`src/rtl/kinase_valve_sequencer.sv`:
```
// kinase_valve_sequencer: stored-program valve/pump sequencer for a kinase_activity chain.
// Define FLUSH_CHECK_EN to compare flush_sense against the drive at the end of each settle.
module kinase_valve_sequencer #(
   parameter int STEP_DEPTH = 16,
   parameter int DWELL_W = 16,
   parameter int CTRL_A_W = 13,
   parameter int CTRL_S_W = 4,
   parameter int PUMP_DIV = 100,
   parameter int SETTLE = 8,
   parameter int AW = $clog2(STEP_DEPTH),
   parameter int SW = DWELL_W + CTRL_A_W + CTRL_S_W + 2
) (
   input  logic                         clk,
   input  logic                         rst_n,
   input  logic                         prog_we,
   input  logic [AW-1:0]                prog_addr,
   input  logic [SW-1:0]                prog_data,
   input  logic [AW-1:0]                last_step,
   input  logic                         start,
   input  logic                         abort,
   input  logic [CTRL_A_W+CTRL_S_W-1:0] flush_sense,
   output logic [CTRL_A_W-1:0]          ctrl_a,
   output logic [CTRL_S_W-1:0]          ctrl_s,
   output logic [2:0]                   pump_a,
   output logic [1:0]                   pump_b,
   output logic                         busy,
   output logic                         done,
   output logic                         err,
   output logic [AW-1:0]                step_idx
);
`ifdef FLUSH_CHECK_EN
   typedef enum logic [2:0] {S_IDLE, S_LOAD, S_DWELL, S_SETL, S_DONE, S_ERR} state_t;
`else
   typedef enum logic [2:0] {S_IDLE, S_LOAD, S_DWELL, S_SETL, S_DONE} state_t;
`endif
   localparam int DVW = $clog2(PUMP_DIV + 1);
   state_t state, state_nx;
   logic [SW-1:0] mem [STEP_DEPTH];
   logic [AW-1:0] last_r;
   logic [DWELL_W-1:0] cnt;
   logic [DVW-1:0] div;
   logic [1:0] pa_ph;
   logic pb_ph, pa_on, pb_on, live, cnt_z, at_last, go, pwrap, fail;
   assign busy = state == S_LOAD || state == S_DWELL || state == S_SETL;
   assign done = state == S_DONE;
   assign cnt_z = cnt == '0;
   assign at_last = step_idx == last_r;
   assign go = state == S_IDLE && start;
   assign pwrap = div == DVW'(PUMP_DIV - 1);
   // live stays low after reset/abort/flush failure so every output reads vented
   assign pump_a = !live ? 3'b000 : !pa_on ? 3'b111 :
                   pa_ph == 2'd0 ? 3'b110 : pa_ph == 2'd1 ? 3'b101 : 3'b011;
   assign pump_b = !live ? 2'b00 : !pb_on ? 2'b11 : pb_ph ? 2'b01 : 2'b10;
`ifdef FLUSH_CHECK_EN
   assign fail = state == S_SETL && cnt_z && flush_sense != {ctrl_s, ctrl_a};
   always_ff @(posedge clk)
      if (!rst_n) err <= 1'b0;
      else if (abort) err <= err;
      else if (fail) err <= 1'b1;
      else if (go) err <= 1'b0;
`else
   logic unused_sense;
   assign unused_sense = ^flush_sense;
   assign fail = 1'b0;
   assign err = 1'b0;
`endif
   always_ff @(posedge clk)
      state <= !rst_n ? S_IDLE : state_nx;
   always_comb begin
      state_nx = state;
      case (state)
         S_IDLE:  state_nx = start ? S_LOAD : S_IDLE;
         S_LOAD:  state_nx = S_DWELL;
         S_DWELL: state_nx = cnt_z ? S_SETL : S_DWELL;
         S_SETL:  state_nx = !cnt_z ? S_SETL : at_last ? S_DONE : S_LOAD;
         default: state_nx = S_IDLE;
      endcase
`ifdef FLUSH_CHECK_EN
      if (fail) state_nx = S_ERR;
`endif
      if (abort) state_nx = S_IDLE;
   end
   always_ff @(posedge clk)
      if (prog_we && !busy) mem[prog_addr] <= prog_data;
   always_ff @(posedge clk) begin
      if (!rst_n) begin
         {ctrl_a, ctrl_s, pa_on, pb_on, live} <= '0;
         {cnt, div, pa_ph, pb_ph, step_idx, last_r} <= '0;
      end else if (abort || fail) begin
         {ctrl_a, ctrl_s, pa_on, pb_on, live} <= '0;
      end else begin
         if (go) begin
            {div, pa_ph, pb_ph, step_idx} <= '0;
            last_r <= last_step;
         end
         // pump phase runs across step boundaries; only a new start rewinds it
         if (busy) begin
            div <= pwrap ? '0 : div + 1'b1;
            if (pwrap) begin
               pa_ph <= pa_ph == 2'd2 ? 2'd0 : pa_ph + 1'b1;
               pb_ph <= ~pb_ph;
            end
         end
         if (state == S_LOAD) begin
            {pb_on, pa_on, ctrl_s, ctrl_a, cnt} <= mem[step_idx];
            live <= 1'b1;
         end
         if (state == S_DWELL) cnt <= cnt_z ? DWELL_W'(SETTLE - 1) : cnt - 1'b1;
         if (state == S_SETL) begin
            cnt <= cnt_z ? '0 : cnt - 1'b1;
            if (cnt_z && !at_last) step_idx <= step_idx + 1'b1;
         end
      end
   end
endmodule
```
`config.mk`:
```
export PLATFORM = ihp-sg13g2
export DESIGN_NAME = kinase_valve_sequencer
export DESIGN_NICKNAME = d
export VERILOG_FILES = /design/src/rtl/kinase_valve_sequencer.sv
export SDC_FILE = /design/constraint.sdc
export NUM_CORES = 1
export LEC_CHECK = 0
export ABC_CLOCK_PERIOD_IN_PS = 1500
export BUFFER_PORTS_ARGS = -buffer_cell sg13g2_buf_2
export CAP_MARGIN = 5
export CELL_PAD_IN_SITES_DETAIL_PLACEMENT = 2
export CELL_PAD_IN_SITES_GLOBAL_PLACEMENT = 2
export CORE_UTILIZATION = 34
export CTS_CLUSTER_SIZE = 7
export DETAILED_ROUTE_END_ITERATION = 6
export GPL_ROUTABILITY_DRIVEN = 0
export PLACE_DENSITY = 0.71
export SLEW_MARGIN = 15
export SYNTH_ARGS = -nofsm -noshare
export SYNTH_HDL_FRONTEND = slang
export SYNTH_SLANG_ARGS = --single-unit
```
`constraint.sdc`:
```
create_clock -name clk -period 1.5 [get_ports clk]
set_input_delay 0.3 -clock clk [delete_from_list [all_inputs] [get_ports clk]]
set_output_delay 0.3 -clock clk [all_outputs]
set_load 0.05 [all_outputs]
```
`ihp-sg13g2_excerpts/config.mk`:
```
# From ihp-sg13g2/config.mk (excerpt)
# A value set with ?= is a default, which the design's own settings replace.
export DONT_USE_CELLS += \
sg13g2_lgcp_1 \
sg13g2_sighold \
sg13g2_slgcp_1 \
sg13g2_dfrbp_2
export CORE_MARGIN ?= 17.5
export PLACE_DENSITY ?= 0.65
export MIN_ROUTING_LAYER    ?= Metal2
export MAX_ROUTING_LAYER    ?= Metal5
```
`ihp-sg13g2_excerpts/tech.lef`:
```
# From ihp-sg13g2/lef/sg13g2_tech.lef (excerpt)
LAYER Metal2
  TYPE ROUTING ;
  DIRECTION VERTICAL ;
  PITCH 0.48 ;
  WIDTH 0.20 ;
END Metal2
LAYER Metal3
  TYPE ROUTING ;
  DIRECTION HORIZONTAL ;
  PITCH 0.42 ;
  WIDTH 0.20 ;
END Metal3
LAYER Metal4
  TYPE ROUTING ;
  DIRECTION VERTICAL ;
  PITCH 0.48 ;
  WIDTH 0.20 ;
END Metal4
LAYER Metal5
  TYPE ROUTING ;
  DIRECTION HORIZONTAL ;
  PITCH 0.42 ;
  WIDTH 0.20 ;
END Metal5
# From ihp-sg13g2/lef/sg13g2_stdcell.lef (excerpt)
SITE CoreSite
  CLASS CORE ;
  SIZE 0.48 BY 3.78 ;
END CoreSite
```
`ihp-sg13g2_excerpts/setRC.tcl`:
```
# From ihp-sg13g2/setRC.tcl (excerpt)
# kohm/um and pF/um, for estimates until the routed wires are extracted.
set_layer_rc -layer Metal2 -resistance 2.53519E-03 -capacitance 1.69121E-04
set_layer_rc -layer Metal3 -resistance 1.54329E-03 -capacitance 1.82832E-04
set_layer_rc -layer Metal4 -resistance 6.31424E-04 -capacitance 1.66454E-04
set_layer_rc -layer Metal5 -resistance 6.84051E-04 -capacitance 8.57431E-05
set_wire_rc -signal -resistance 2.07259E-03 -capacitance 1.73072E-04
set_wire_rc -clock -resistance 2.48603E-03 -capacitance 1.44812E-04
```
`ihp-sg13g2_excerpts/cells.lib`:
```
/* Parts of the Liberty data used for synthesis and timing (excerpt, values as in the source). It
   holds, for a selection of cell families, the type with the most total area after synthesis of the
   first run. It also covers part of the worst setup path after synthesis of the first run. Some of
   that path's arcs have their delay table, with only the index points near the path's slews and
   loads. Where several tables fit an arc's edges, the slowest sets its delay; tables that set no
   delay on this path are left out. The other tables are samples, cut to their first index points.
   Everything else is left out. */
/* ihp-sg13g2/lib/sg13g2_stdcell_typ_1p20V_25C.lib */
library (sg13g2_stdcell_typ_1p20V_25C) {
  delay_model : table_lookup;
  capacitive_load_unit (1,pf);
  leakage_power_unit : "1pW";
  time_unit : "1ns";
  voltage_unit : "1V";
  nom_temperature : 25;
  nom_voltage : 1.2;
  operating_conditions (sg13g2_stdcell_typ_1p20V_25C) {
    process : 1;
    temperature : 25;
    voltage : 1.2;
  }
  power_lut_template (POWER_7x7ds1) {
    variable_1 : input_transition_time;
    variable_2 : total_output_net_capacitance;
  }
  lu_table_template (TIMING_DELAY_7x7ds1) {
    variable_1 : input_net_transition;
    variable_2 : total_output_net_capacitance;
  }
  power_lut_template (passive_POWER_7x1ds1) {
    variable_1 : input_transition_time;
  }
  cell (sg13g2_a22oi_1) {
    area : 10.8486;
    pin (Y) {
      direction : "output";
      function : "!((A1*A2)+(B1*B2))";
      timing () {
        related_pin : "A2";
        timing_sense : negative_unate;
        timing_type : combinational;
        when : "(A1 * B1)";
        cell_rise (TIMING_DELAY_7x7ds1) {
          index_1 ("0.0186, 0.0966, 0.174");
          index_2 ("0.001, 0.0234");
          values ( \
            "0.0613914, 0.19217", \
            "0.0914372, 0.225951", \
            "0.110246, 0.254308" \
          );
        }
      }
    }
    pin (A1) {
      direction : "input";
      capacitance : 0.00310361;
    }
    pin (A2) {
      direction : "input";
      capacitance : 0.00309569;
    }
    pin (B1) {
      direction : "input";
      capacitance : 0.00303787;
    }
    pin (B2) {
      direction : "input";
      capacitance : 0.00301539;
    }
  }
  cell (sg13g2_buf_4) {
    area : 14.5152;
    pin (X) {
      direction : "output";
      function : "A";
      timing () {
        related_pin : "A";
        timing_sense : positive_unate;
        timing_type : combinational;
        cell_rise (TIMING_DELAY_7x7ds1) {
          index_1 ("0.0186, 0.0966, 0.174");
          index_2 ("0.001, 0.0936");
          values ( \
            "0.0708627, 0.146472", \
            "0.112562, 0.189354", \
            "0.142069, 0.221334" \
          );
        }
      }
    }
    pin (A) {
      direction : "input";
      capacitance : 0.00370215;
    }
  }
  cell (sg13g2_buf_8) {
    area : 23.5872;
    cell_leakage_power : 692.69;
    pin (X) {
      direction : "output";
      function : "A";
    }
    pin (A) {
      direction : "input";
      capacitance : 0.00856578;
    }
  }
  cell (sg13g2_dfrbpq_1) {
    area : 48.9888;
    cell_leakage_power : 510.516;
    pin (Q) {
      direction : "output";
      function : "IQ";
      timing () {
        related_pin : "CLK";
        timing_sense : non_unate;
        timing_type : rising_edge;
        cell_rise (TIMING_DELAY_7x7ds1) {
          index_1 ("0.0186, 0.0966, 0.174");
          index_2 ("0.001, 0.0234");
          values ( \
            "0.156312, 0.221556", \
            "0.193883, 0.259702", \
            "0.219552, 0.28525" \
          );
        }
      }
    }
    pin (CLK) {
      direction : "input";
      capacitance : 0.00276968;
      internal_power () {
        rise_power (passive_POWER_7x1ds1) {
          index_1 ("0.0186, 0.0966, 0.174");
          values ( \
            "0.0110468, 0.0106605, 0.0106869" \
          );
        }
      }
    }
    pin (D) {
      direction : "input";
      capacitance : 0.00141962;
    }
    pin (RESET_B) {
      direction : "input";
      capacitance : 0.00508666;
    }
    ff (IQ,IQN) {
      clear : "RESET_B'";
      clocked_on : "CLK";
      next_state : "D";
    }
  }
  cell (sg13g2_mux2_1) {
    area : 18.144;
    cell_leakage_power : 246.339;
    pin (X) {
      direction : "output";
      function : "(!S*A0)+(S*A1)";
      timing () {
        related_pin : "A1";
        timing_sense : positive_unate;
        timing_type : combinational;
        cell_fall (TIMING_DELAY_7x7ds1) {
          index_1 ("0.0186, 0.0966");
          index_2 ("0.001, 0.0234");
          values ( \
            "0.0969935, 0.171768", \
            "0.128675, 0.204437" \
          );
        }
      }
      internal_power () {
        related_pin : "S";
        rise_power (POWER_7x7ds1) {
          index_1 ("0.0186, 0.0966");
          index_2 ("0.001, 0.0234, 0.039");
          values ( \
            "0.00907677, 0.00945737, 0.00948487", \
            "0.00898543, 0.00934673, 0.00940513" \
          );
        }
      }
    }
    pin (A0) {
      direction : "input";
      capacitance : 0.00278055;
    }
    pin (A1) {
      direction : "input";
      capacitance : 0.00288461;
    }
    pin (S) {
      direction : "input";
      capacitance : 0.00505031;
    }
  }
  cell (sg13g2_mux4_1) {
    area : 38.1024;
    pin (X) {
      direction : "output";
      function : "(A0*(!S0*!S1))+(A1*(S0*!S1))+(A2*(!S0*S1))+(A3*(S0*S1))";
      timing () {
        related_pin : "S0";
        timing_sense : negative_unate;
        timing_type : combinational;
        when : "(A2 * !A3 * S1)";
        cell_fall (TIMING_DELAY_7x7ds1) {
          index_1 ("0.174, 0.3294");
          index_2 ("0.001, 0.0234, 0.039");
          values ( \
            "0.259685, 0.3404, 0.380296", \
            "0.296848, 0.377372, 0.417106" \
          );
        }
      }
    }
    pin (A0) {
      direction : "input";
      capacitance : 0.0027824;
    }
    pin (A1) {
      direction : "input";
      capacitance : 0.00275974;
    }
    pin (A2) {
      direction : "input";
      capacitance : 0.00278105;
    }
    pin (A3) {
      direction : "input";
      capacitance : 0.00284281;
    }
    pin (S0) {
      direction : "input";
      capacitance : 0.00824878;
    }
    pin (S1) {
      direction : "input";
      capacitance : 0.00501805;
    }
  }
  cell (sg13g2_nand2_1) {
    area : 7.2576;
    pin (Y) {
      direction : "output";
      function : "!(A*B)";
      timing () {
        related_pin : "B";
        timing_sense : negative_unate;
        timing_type : combinational;
        cell_fall (TIMING_DELAY_7x7ds1) {
          index_1 ("0.0186, 0.0966");
          index_2 ("0.001, 0.0234, 0.039");
          values ( \
            "0.0350609, 0.128175, 0.191859", \
            "0.0596944, 0.16506, 0.229528" \
          );
        }
      }
    }
    pin (A) {
      direction : "input";
      capacitance : 0.00288593;
    }
    pin (B) {
      direction : "input";
      capacitance : 0.00297812;
    }
  }
}
```
=== Yosys cells after proc, flatten, opt, wreduce, memory -nomap -nowiden ===
Memory sizes are Yosys's and may differ from the RTL's. A register that Yosys moved wholly into a read port is not among the register bits.
Index checks and enable logic that the tools add are counted.

* Logic and storage cells: 78
* Output and inout bits: 29
* Input bits: 65
* Bits in read-only memories: 0
* Bits in registers: 57
* Memories: 1
* Latch bits: 0
* Memory bits (writable): 560

{| class="wikitable"
|+ Memories
! name !! words !! bits a word !! rd ports !! clocked after memory_dff !! wr ports !! line !! source
|-
| mem || 16 || 35 || 1 || 1 || 1 || 38 || <nowiki>logic [SW-1:0] mem [STEP_DEPTH];</nowiki>
|}

* Multiply operators: 0
* $lt $le $gt $ge: 0
* Bitwise logic cells: 3
* Multiplexer cells: 34
* Shift operators: 0
* Add/sub/neg operators: 4
* Reduce and logical (&&, ||, !) cells: 16
* Eq/ne operators: 8
* Div/mod/pow operators: 0

{| class="wikitable"
|+ Operator list
! kind !! count
|-
| $mux 16 || 5
|-
| $mux 7 || 3
|-
| $mux 4 || 5
|-
| $mux 3 || 6
|-
| $logic_not 16->1 || 1
|-
| $sub 16x1->16 const B || 1
|-
| $mux 2 || 7
|-
| $pmux 3 s4 || 1
|-
| $add 7x1->7 const B || 1
|-
| $eq 7x7->1 const B || 1
|-
| $mux 1 || 7
|-
| $eq 3x2->1 const B || 2
|-
| $reduce_and 2->1 || 3
|-
| $add 4x1->4 const B || 1
|-
| $eq 4x4->1 || 1
|-
| $eq 3x1->1 const B || 1
|-
| $eq 3x3->1 const B || 1
|-
| $logic_and 1x1->1 || 3
|-
| $logic_not 3->1 || 1
|-
| $not 1->1 || 3
|-
| $reduce_bool 3->1 || 1
|-
| $add 2x1->2 const B || 1
|-
| $eq 2x1->1 const B || 1
|-
| $eq 2x2->1 const B || 1
|-
| 5 further kinds || 7
|}

=== Longest topological paths before layout ===
Gate-level depths: netlist of the first run.

* Depth after elaboration: 7
* Depth in mapped cells: 10
* Gate-level depth less buffers: 6

=== Worst setup path before layout of the first run ===
No wires, ideal clock.

* Path type: reg-to-reg
* Start: register (tool-made name)
* End: register ctrl_a[0]
* Slack: 0.218 ns
* Path buffers: 3
* Arrival: 1.162 ns
* Setup time: 0.120 ns
* Period minus slack after synthesis: 1.282 ns
* Data required time: 1.380 ns
* Cell stages (with the launch flop): 8
* Cell sequence: dfrbpq_1 buf_4 buf_4 buf_2 mux4_1 mux2_1 a22oi_1 nand2_1

{| class="wikitable"
|+ RTL lines
! item !! line !! source
|-
| to (signal assigned) || 105 || <nowiki>{pb_on, pa_on, ctrl_s, ctrl_a, cnt} <= mem[step_idx];</nowiki>
|-
| to (decl) || 22 || <nowiki>output logic [CTRL_A_W-1:0] ctrl_a,</nowiki>
|}

=== Use of the excerpt's cells after synthesis of the first run ===
{| class="wikitable"
|+ Instances and area
! cell !! count !! total area (µm²)
|-
| dfrbpq_1 || 621 || 30422.0
|-
| mux2_1 || 621 || 11267.4
|-
| mux4_1 || 147 || 5601.1
|-
| buf_8 || 59 || 1391.6
|-
| nand2_1 || 64 || 464.5
|-
| buf_4 || 24 || 348.4
|-
| a22oi_1 || 27 || 292.9
|-
| other types (31) || 386 || 3904.6
|-
| all cells || 1949 || 53692.5
|}

=== Worst setup path after synthesis of the first run, arc by arc ===
No wires, ideal clock.

* Path type: reg-to-reg
* Launch clock arrival: 0.0000 ns

{| class="wikitable"
|+ Arcs
! cell !! arc !! edges !! slew at the input (ns) !! fanout !! output load (pF) !! arc delay (ns)
|-
| dfrbpq_1 || CLK -> Q || rise -> rise || 0.0000 || 1 || 0.0039 || 0.1557
|-
| buf_4 || A -> X || rise -> rise || 0.0281 || 5 || 0.0372 || 0.1056
|-
| buf_4 || A -> X || rise -> rise || 0.0538 || 10 || 0.0720 || 0.1481
|-
| buf_2 || A -> X || rise -> rise || 0.0870 || 10 || 0.0983 || 0.2320
|-
| mux4_1 || S0 -> X || rise -> fall || 0.2082 || 1 || 0.0028 || 0.2745
|-
| mux2_1 || A1 -> X || fall -> fall || 0.0407 || 1 || 0.0030 || 0.1128
|-
| a22oi_1 || A2 -> Y || fall -> rise || 0.0358 || 1 || 0.0031 || 0.0803
|-
| nand2_1 || B -> Y || rise -> fall || 0.0686 || 1 || 0.0014 || 0.0528
|}

* Arrival: 1.1618 ns
* Data required time: 1.3796 ns
* Slack: 0.2178 ns

==> results by group, run 1 <==
STA
  • Max-fanout violation count: 1
  • Min cycle time layout: 1.41 ns
  • Fin. Hold Viols: 0
  • RSZ-0062 raised after global routing: yes
  • # setup viols final: 0
  • Clock skew: 0.0219 ns
  • Final max-slew violation count: 0
  • Max Clk Rate: 708 MHz
  • Fin crit share: 0.942
  • Slew @ Worst Pin: 0.337 ns
  • Setup TNS Final: 0 ns
  • Max transition margin: 0.865

Synth
  • Count of cell types in the netlist: 38
  • Main synth FF type: dfrbpq_1
  • Mean Syn Cell Area: 27.5 sq um
  • Total number of yosys warnings: 1
  • Post-Synthesis Cells: 1949
  • Sequential area share after synthesis: 0.567
  • Number of synthesized register bits: 621
  • Synthesized area: 53700 sq um

Min path
  • Hold endpoint: last_r[0]
  • Hold Crit Class: input pin to flip-flop
  • Hold Startpoint: last_step[0]
  • Hold Path Cell Cnt: 3

Worst setup path
  • CP arrival: 1.63 ns
  • Crit-path slowest cell: mux4_1
  • Req. time, crit path: 1.72 ns
  • CP Launch Type: flip-flop
  • Crit Path Category: flip-flop to flip-flop
  • Setup crit end kind: flip-flop
  • R2R Path End: cnt[11]
  • Max incr delay on CP: 0.27 ns
  • R2R setup slack: 0.09 ns
  • R2r worst-path depth: 8
  • CP max FO: 8
  • Crit-path cells: buf_8 > buf_8 > buf_2 > mux4_1 > mux2_1 > mux2_1 > nand2_1 > nand3_1

Place
  • Placed cell area: 59700 sq um
  • DP HPWL: 82.0 mm
  • Port Buffers: 75

Floorplan
  • Initial Utilization: 0.344
  • # rows: 104
  • I/O pins: 94
  • Die area: 187000 sq um
  • Die height: 432 microns
  • Core ar.: 156000 sq um
  • Die X-Extent: 432 microns
  • Tap Cells: 0

Route
  • Vias per inst: 6.03
  • DR DRC count: 0
  • Routed len/inst: 39.3 microns
  • Routed Antenna Nets: 0
  • DR pass1 iterations: 4
  • Vias: 17200
  • Initial DRC count: 645
  • Final WL: 112 mm

Final layout
  • Multi-input logic area: 19900 sq um
  • Layout cell share with drive strength beyond 1: 0.136
  • Core Util, Final: 0.417
  • Area Overhead vs Synth: 21.2%
  • FILL cells: 9351
  • Final #Nets: 2902
  • FF/Latch Area: 30400 sq um
  • Ant. Diodes: 0
  • Fin area: 65100 sq um

CTS
  • CTS tree: done
  • Clock Latency Late Sink: 0.35 ns
  • Worst-path clk slew: 0.03 ns
  • Hold_buf cts: 0
  • Root Buffer: buf_16
  • H-tree depth: 4
  • CTS sink count: 621
  • TritonCTS Buffers: 106
  • Clock buffer depth: 3

Outcome
  • Failing checks: fanout limit
  • Outcome: finished, violations left

Global route
  • First-pass GRT wire length: 165 mm
  • Total global-route track usage: 0.0770
  • Grt ovf: 0
  • Pin count of the biggest net entering global routing: 17
  • Initial antenna violation count: 0
  • Number of global-route vias before repair: 19800

Power
  • Worst VDD drop: 0.0132 V
  • Power Dens Cells: 757 nW/um^2
  • P_leak: 6140 nW

Flow run
  • Max cap viols: 0
[metrics by stage]
step           std cells  worst slack, ns  total power (W)  hold slack, ns
2_1_floorplan       2569            0.218           0.0318           0.269
3_3_place_gp        2718          -0.0512           0.0327           0.273
3_5_place_dp        2718          -0.0817           0.0331           0.280
4_1_cts             2833          0.00159           0.0495          0.0423
5_1_grt             2843          -0.0378           0.0508          0.0213
6_report            2843           0.0869           0.0493           0.125
[state kept, by name (all words and copies together) (netlist names), 2 cells and up, named ones only]
signal and count:
last_r 4, cnt 16, pa_ph 2, mem 560, ctrl_s 4, div 7
state 3, ctrl_a 13, step_idx 4
[report_power, final]
part / internal (W) / switching (W)
Clock: 0.0109 / 0.00539
Sequential: 0.0273 / 0.00133
Combinational: 0.00284 / 0.00149
[synthesized netlist by cell type, types with 4 or more instances]
master	count	area [sq um]
dfrbpq_1	621	30400
mux2_1	621	11300
mux4_1	147	5600
buf_1	104	755
nand2_1	64	464
buf_8	59	1390
buf_2	33	299
a21oi_1	31	281
nor2_1	29	210
o21ai_1	29	263
a22oi_1	27	293
buf_4	24	348
nand3_1	18	163
inv_1	17	92.5
nand2b_1	14	127
buf_16	12	544
nor3_1	11	99.8
and2_1	9	81.6
nand4_1	9	98.0
xnor2_1	8	116
nor2b_1	7	63.5
or2_1	7	63.5
nor2_2	6	65.3
nor4_1	6	65.3
a221oi_1	5	72.6
and3_1	4	50.8
nor3_2	4	65.3
nor4_2	4	87.1
[critical path: cells and delay by family (launching register included)]
kind                   cells  cell delay (ns)
AND/OR/NAND/NOR            2             0.12
multiplexers               3             0.55
buffers and inverters      3             0.39
flip-flops                 1             0.21
[placed cells by master (no fill, tap or decap), types with 11 or more instances in the layout]
cell type  netlist  routed
mux2_1         621     621
inv_1           17      15
mux4_1         147     147
buf_1          104     144
nand2_1         64      64
o21ai_1         29      29
nor3_1          11      11
buf_8           59      93
buf_2           33     114
dfrbpq_1       621     619
nor2_1          29      27
buf_4           24      36
a21oi_1         31      31
nand2b_1        14      13
nand3_1         18      18
buf_16          12     118
a22oi_1         27      27
tiehi            1     621
[cell families after synthesis]
logic type,after synthesis,synth area share
and+or+nand+nor,203,0.0345
buffers and inverters,250,0.0640
muxes,768,0.314
DFF,621,0.567
AOI/OAI and AO/OA,95,0.0177
other,2,0.000270
xor gates and xnor gates,10,0.00270
[layout make-up]
class | instances | area share
clock buffers | 113 | 0.0788
clock inverters | 1 | 0.000112
inverters | 18 | 0.00159
multi-input cells | 1076 | 0.305
flip-flops and latches | 621 | 0.468
tie cells | 622 | 0.0694
repair buffers | 392 | 0.0772
[how the worst max path moves through the flow]
stage / from / to / slack [ns] / depth (start not counted)
after global placement: prog_we / mem[9][9] / -0.05 / 8
after global routing: state[0] / mem[2][32] / -0.04 / 7
after detailed placement: prog_we / mem[11][11] / -0.08 / 8
after floorplan: flip-flop / ctrl_a[0] / 0.22 / 7
final: flip-flop / cnt[11] / 0.09 / 8
after CTS: state[2] / mem[5][19] / 0.002 / 8
[routing by layer]
| layer | routed length (microns) | track usage | vias to the layer above |
|---|---|---|---|
| Metal3 | 48300 | 0.123 | 113 |
| Metal5 | 0 | 0 | - |
| Metal1 | - | - | 8946 |
| Metal2 | 62600 | 0.191 | 8095 |
| Metal4 | 880 | 0.000222 | 0 |
[timing repair]
action | CTS | global route
endpoints found under the setup margin | 27 | 102
setup buffers | 1 | 10
resized for setup | 0 | 20
pin swaps | 1 | 4
Note: power is estimated with default switching activity, not from simulation.
==> run 2: changes to the inputs <==
--- a/config.mk
+++ b/config.mk
@@ -10,11 +10,12 @@
 export CAP_MARGIN = 5
 export CELL_PAD_IN_SITES_DETAIL_PLACEMENT = 2
 export CELL_PAD_IN_SITES_GLOBAL_PLACEMENT = 2
-export CORE_UTILIZATION = 34
+export CORE_MARGIN = 25
+export CORE_UTILIZATION = 48
 export CTS_CLUSTER_SIZE = 7
 export DETAILED_ROUTE_END_ITERATION = 6
 export GPL_ROUTABILITY_DRIVEN = 0
-export PLACE_DENSITY = 0.71
+export PLACE_DENSITY = 0.92
 export SLEW_MARGIN = 15
 export SYNTH_ARGS = -nofsm -noshare
 export SYNTH_HDL_FRONTEND = slang
==> results by group, run 2 (synthesis results as in run 1) <==
Place
  • DP HPWL: 87.9 mm (+7.2%)
  • Port Buffers: 75 (unchanged)
  • DP Worst Slack: -0.0988 ns (-0.0172 ns)

Floorplan
  • Die X-Extent: 384 microns (-11%)
  • Die area: 148000 sq um (-21%)
  • Die height: 384 microns (-11%)
  • Core ar.: 111000 sq um (-29%)
  • I/O pins: 94 (unchanged)
  • Tap Cells: 0 (unchanged)
  • Initial Utilization: 0.484 (+0.140)
  • # rows: 88 (-15%)

Route
  • DR pass1 iterations: 5 (+1)
  • WL Metal4: 14.4 mm (+1500%)
  • Final WL: 177 mm (+58%)
  • Vias: 22500 (+31%)
  • Routed length on Metal3: 62.2 mm (+29%)
  • Routed Antenna Nets: 0 (unchanged)
  • DR DRC count: 0 (unchanged)
  • Initial DRC count: 2321 (+260%)
  • Routed len/inst: 60.5 microns (+54%)
  • Wire length on Metal2: 99.8 mm (+60%)
  • Vias per inst: 7.71 (+28%)

STA
  • Setup TNS Final: -22.79 ns (-22.79 ns)
  • Setup WS post-layout: -0.214 ns (-0.301 ns)
  • RSZ-0062 raised after global routing: yes
  • Max-fanout violation count: 1 (unchanged)
  • Fin crit share: 1.14 (+0.200)
  • Slew @ Worst Pin: 0.385 ns (+0.0475 ns)
  • Max transition margin: 0.846 (-0.0190)
  • Fin. Hold Viols: 0 (unchanged)
  • Smallest hold slack: 0.154 ns (+0.0282 ns)
  • Min cycle time layout: 1.71 ns (+0.301 ns)
  • Final max-slew violation count: 0 (unchanged)
  • Clock skew: 0.0342 ns (+0.0122 ns)
  • Max Clk Rate: 584 MHz (-18%)
  • # setup viols final: 378 (+378)

CTS
  • TritonCTS Buffers: 106 (unchanged)
  • Clock buffer depth: 3 (unchanged)
  • Root Buffer: buf_16
  • CTS sink count: 621 (unchanged)
  • CTS tree: done
  • H-tree depth: 4 (unchanged)
  • Worst-path clk slew: 0.03 ns (about the same)
  • Clock Latency Late Sink: 0.37 ns (+0.02 ns)

Final layout
  • Area Overhead vs Synth: 25.8%
  • Highest-count cells in the layout ignoring fill and taps: tiehi, dfrbpq_1, mux2_1, buf_16, buf_1
  • Max FFs per register: 560 (unchanged)
  • Top reg by flops: mem
  • Layout cell share with drive strength beyond 1: 0.157 (+0.0201)
  • Most common cell after layout, fill and taps aside: tiehi
  • Final #Nets: 2977 (+2.6%)

Worst setup path
  • Crit Path Category: flip-flop to flip-flop
  • CP max FO: 8 (unchanged)
  • Crit. Startpoint: state[1]
  • Crit-path cells: or2_1 > a21oi_2 > buf_1 > nand3_1 > buf_2 > nor2_2 > buf_8 > buf_16 > buf_16 > buf_1 > mux2_1
  • CP arrival: 1.95 ns (+0.32 ns)
  • R2R Path End: mem[7][19]
  • CP top delay family: buffers and inverters
  • Crit-path slowest cell: dfrbpq_2
  • Req. time, crit path: 1.74 ns (+0.02 ns)
  • Crit path to: mem[7][19]
  • R2r worst-path depth: 11 (+3)
  • Critical path depth in cells: 11 (+3)
  • Worst Path Buf+Inv: 6 (+3)
  • Setup crit end kind: flip-flop
  • CP Launch Type: flip-flop
  • Max incr delay on CP: 0.19 ns (-0.08 ns)
  • RR Startpoint: state[1]
  • R2R setup slack: -0.21 ns (-0.30 ns)

Global route
  • Grt ovf: 0 (unchanged)
  • Total global-route track usage: 0.134 (+0.0565)
  • First-pass GRT wire length: 217 mm (+31%)
  • Pin count of the biggest net entering global routing: 17 (unchanged)
  • Initial antenna violation count: 0 (unchanged)
  • Number of global-route vias before repair: 21700 (+9.5%)

Power
  • Worst VDD drop: 0.0133 V (+0.71%)
  • P_leak: 3320 nW (-46%)
  • Power Dens Cells: 767 nW/um^2 (+1.3%)
  • Pwr Total: 0.0518 W (+5.2%)

Outcome
  • Failing checks: fanout limit, setup timing
  • Outcome: finished, violations left

Flow run
  • Max cap viols: 0 (unchanged)

Min path
  • Hold Crit Class: input pin to flip-flop
[run 2: per-layer routing]
layer,part of all wire,GRT usage,vias to the layer above
Metal5,0.00069,0,-
Metal4,0.082,0.0115,15
Metal3,0.35,0.173,1274
Metal2,0.57,0.371,12100
Metal1,-,-,9079
[run 2: where the power goes]
part	switching, W	total, W	internal (W)
logic	0.00247	0.00543	0.00296
clock network	0.00607	0.0170	0.0109
registers	0.00208	0.0294	0.0273
total	0.0106	0.0518	0.0412
[run 2: per-stage QoR]
| stage | utilization | instance area (sq um) | instances |
|---|---|---|---|
| finish | 0.609 | 67600 | 2920 |
| global route | 0.609 | 67600 | 2918 |
| CTS | 0.582 | 64600 | 2842 |
| detailed placement | 0.534 | 59200 | 2721 |
| global placement | 0.534 | 59200 | 2721 |
| floorplan | - | 58200 | 2569 |
[run 2: worst min-delay path by stage]
| stage | from | endpoint | slack [ns] | cells past startpoint |
|---|---|---|---|---|
| 4_1_cts | last_step[3] | last_r[3] | 0.08 | 3 |
| 5_1_grt | prog_data[32] | mem[7][32] | 0.07 | 2 |
| 2_1_floorplan | pa_on | pa_on | 0.27 | 2 |
| 3_3_place_gp | ctrl_s[3] | ctrl_s[3] | 0.27 | 2 |
| 3_5_place_dp | ctrl_a[5] | ctrl_a[5] | 0.28 | 2 |
| 6_report | last_step[3] | last_r[3] | 0.15 | 3 |
[run 2: worst register-to-register path, stage delays in order, from the launching register on]
cell      delay (ns)
dfrbpq_2        0.19
or2_1           0.14
a21oi_2         0.15
buf_1           0.11
nand3_1         0.17
buf_2           0.17
nor2_2          0.09
buf_8           0.14
buf_16          0.09
buf_16          0.08
buf_1           0.09
mux2_1          0.19
[run 2: layout make-up]
class	instances	area, sq um
Inverter	18	102
Clock inverter	1	7.26
Sequential cell	621	30400
Tie cell	622	4510
Antenna cell	2	10.9
Fill cell	5428	43400
Timing Repair Buffer	467	7500
Clock buffer	113	5130
Multi-Input combinational cell	1076	19900
[run 2: what timing repair did]
item,CTS,global route
setup endpoints to repair,176,494
pin swaps,7,23
gates cloned,0,0
setup buffers,7,84
hold buffers,0,0
gates resized for setup,22,218
==> run 3: changes to the inputs <==
--- a/config.mk
+++ b/config.mk
@@ -11,11 +11,12 @@
 export CELL_PAD_IN_SITES_DETAIL_PLACEMENT = 2
 export CELL_PAD_IN_SITES_GLOBAL_PLACEMENT = 2
 export CORE_MARGIN = 25
-export CORE_UTILIZATION = 48
+export CORE_UTILIZATION = 49
+export CTS_BUF_LIST = sg13g2_buf_8
 export CTS_CLUSTER_SIZE = 7
 export DETAILED_ROUTE_END_ITERATION = 6
 export GPL_ROUTABILITY_DRIVEN = 0
-export PLACE_DENSITY = 0.92
+export PLACE_DENSITY = 0.94
 export SLEW_MARGIN = 15
 export SYNTH_ARGS = -nofsm -noshare
 export SYNTH_HDL_FRONTEND = slang
==> results by group, run 3 (synthesis results as in run 1) <==
Place
  • Cells after DPL: 2711 (-0.37%)
  • Port Buffers: 75 (unchanged)
  • DP HPWL: 90.3 mm (+2.7%)
  • DP Worst Slack: -0.0988 ns (+0.0000340 ns)

Floorplan
  • Die area: 145000 sq um (-1.8%)
  • Tap Cells: 0 (unchanged)
  • Die X-Extent: 381 microns (-0.89%)
  • Core ar.: 109000 sq um (-2.1%)
  • Initial Utilization: 0.494 (+0.0105)
  • # rows: 87 (-1.1%)
  • Die height: 381 microns (-0.89%)
  • I/O pins: 94 (unchanged)

CTS
  • Clock buffer depth: 3 (unchanged)
  • CTS sink count: 621 (unchanged)
  • CTS tree: done
  • Clock Latency Late Sink: 0.41 ns (+0.04 ns)
  • H-tree depth: 4 (unchanged)
  • Hold_buf cts: 0 (unchanged)
  • Root Buffer: buf_8
  • TritonCTS Buffers: 106 (unchanged)
  • Worst-path clk slew: 0.03 ns (about the same)

Power
  • Worst VDD drop: 0.0247 V (+86%)
  • Power Dens Cells: 711 nW/um^2 (-7.3%)
  • Pwr Total: 0.0452 W (-13%)
  • P_leak: 3290 nW (-0.94%)

Final layout
  • Top reg by flops: mem
  • Max FFs per register: 560 (unchanged)
  • Highest-count cells in the layout ignoring fill and taps: tiehi, mux2_1, dfrbpq_1, buf_8, buf_1
  • FILL cells: 5555 (+2.3%)
  • Ant. Diodes: 0 (-2)
  • Layout cell share with drive strength beyond 1: 0.148 (-0.00818)
  • Final #Nets: 2929 (-1.6%)
  • Most common cell after layout, fill and taps aside: tiehi
  • Area Overhead vs Synth: 18.3%
  • Final Non-Filler Cells: 2870 (-1.7%)

STA
  • Fin. Hold Viols: 0 (unchanged)
  • Smallest hold slack: 0.0777 ns (-0.0759 ns)
  • Min cycle time layout: 1.64 ns (-0.0731 ns)
  • # setup viols final: 336 (-11%)
  • Max transition margin: 0.851 (+0.00468)
  • Final max-slew violation count: 0 (unchanged)
  • Setup WS post-layout: -0.141 ns (+0.0731 ns)
  • Clock skew: 0.0255 ns (-0.00866 ns)
  • Max Clk Rate: 610 MHz (+4.5%)
  • Max-fanout violation count: 1 (unchanged)
  • Slew @ Worst Pin: 0.373 ns (-0.0117 ns)
  • RSZ-0062 raised after global routing: yes
  • Setup TNS Final: -13.70 ns (+9.09 ns)
  • Fin crit share: 1.09 (-0.0487)

Outcome
  • Failing checks: fanout limit, setup timing
  • Outcome: finished, violations left

Min path
  • Hold Path Cell Cnt: 3 (unchanged)
  • Hold Crit Class: input pin to flip-flop

Route
  • WL Metal4: 12.9 mm (-11%)
  • Initial DRC count: 2197 (-5.3%)
  • Routed length on Metal3: 60.2 mm (-3.2%)
  • Max layer used: Metal5
  • Routed Antenna Nets: 0 (unchanged)
  • Vias per inst: 7.61 (-1.2%)
  • Final WL: 167 mm (-5.3%)
  • DR DRC count: 0 (unchanged)
  • Routed len/inst: 58.3 microns (-3.6%)
  • DR pass1 iterations: 5 (unchanged)
  • Vias: 21800 (-2.9%)
  • Wire length on Metal2: 94.2 mm (-5.6%)

Worst setup path
  • CP max FO: 8 (unchanged)
  • Req. time, crit path: 1.77 ns (+0.03 ns)
  • CP arrival: 1.91 ns (-0.04 ns)
  • Crit Path Category: flip-flop to flip-flop
  • CP Launch Type: flip-flop
  • Setup crit end kind: flip-flop
  • R2r worst-path depth: 9 (-2)

Global route
  • Total global-route track usage: 0.136 (+0.00198)
  • First-pass GRT wire length: 214 mm (-1.5%)
  • Initial antenna violation count: 1 (+1)
  • Pin count of the biggest net entering global routing: 17 (unchanged)
  • Grt ovf: 0 (unchanged)
  • Number of global-route vias before repair: 21700 (-0.11%)

Flow run
  • Max cap viols: 0 (unchanged)
[run 3: changes by cell type in the layout (fill, tap and decap cells not counted), moves of 4 or more]
cell | previous run | this run
buf_16 | 169 | 25
buf_8 | 95 | 202
buf_1 | 159 | 149
buf_2 | 131 | 124
buf_4 | 26 | 32
dfrbpq_1 | 618 | 614
dfrbpq_2 | 3 | 7
[run 3: final cells by class]
class                   count  area, sq um  area share
flip-flops and latches    621        30400       0.479
multi-input cells        1076        19900       0.313
repair buffers            419         5900      0.0929
tie cells                 622         4510      0.0711
clock buffers             113         2670      0.0420
inverters                  18          102     0.00160
clock inverters             1         7.26    0.000114
[run 3: stage by stage]
stage / utilization / area [sq um]
2_1_floorplan: - / 58200
3_3_place_gp: 0.546 / 59300
3_5_place_dp: 0.546 / 59300
4_1_cts: 0.573 / 62200
5_1_grt: 0.585 / 63500
6_report: 0.585 / 63500
[run 3: routing by layer]
metal	vias up	GRT usage
Metal5	-	0
Metal4	9	0.0153
Metal3	1213	0.176
Metal2	11600	0.373
Metal1	8976	-
[run 3: final timing paths]
| check | startpoint | end | slack, ns |
|---|---|---|---|
| min reg2reg | ctrl_a[1] | ctrl_a[1] | 0.29 |
| max reg2reg | state[0] | mem[5][24] | -0.14 |
| max | state[0] | mem[5][24] | -0.14 |
| min | last_step[3] | last_r[3] | 0.08 |
[run 3: critical path, cell delays in order, from the launching register on]
cell and delay [ns]:
dfrbpq_2 0.19, or2_1 0.16, a21oi_2 0.18, nand3_1 0.19, buf_4 0.15, buf_1 0.09, nor2_2 0.11, buf_8 0.14
buf_8 0.11, mux2_1 0.19
[run 3: power by group]
group	switching, W	internal, W	total (W)
Combinational	0.00238	0.00290	0.00528
Clock	0.00507	0.00555	0.0106
Sequential	0.00203	0.0272	0.0293
[run 3: repair_timing]
item / in CTS / in global routing
endpoints found under the setup margin: 243 / 425
gates resized for setup: 37 / 113
setup buffers: 1 / 45
pin swaps: 11 / 23
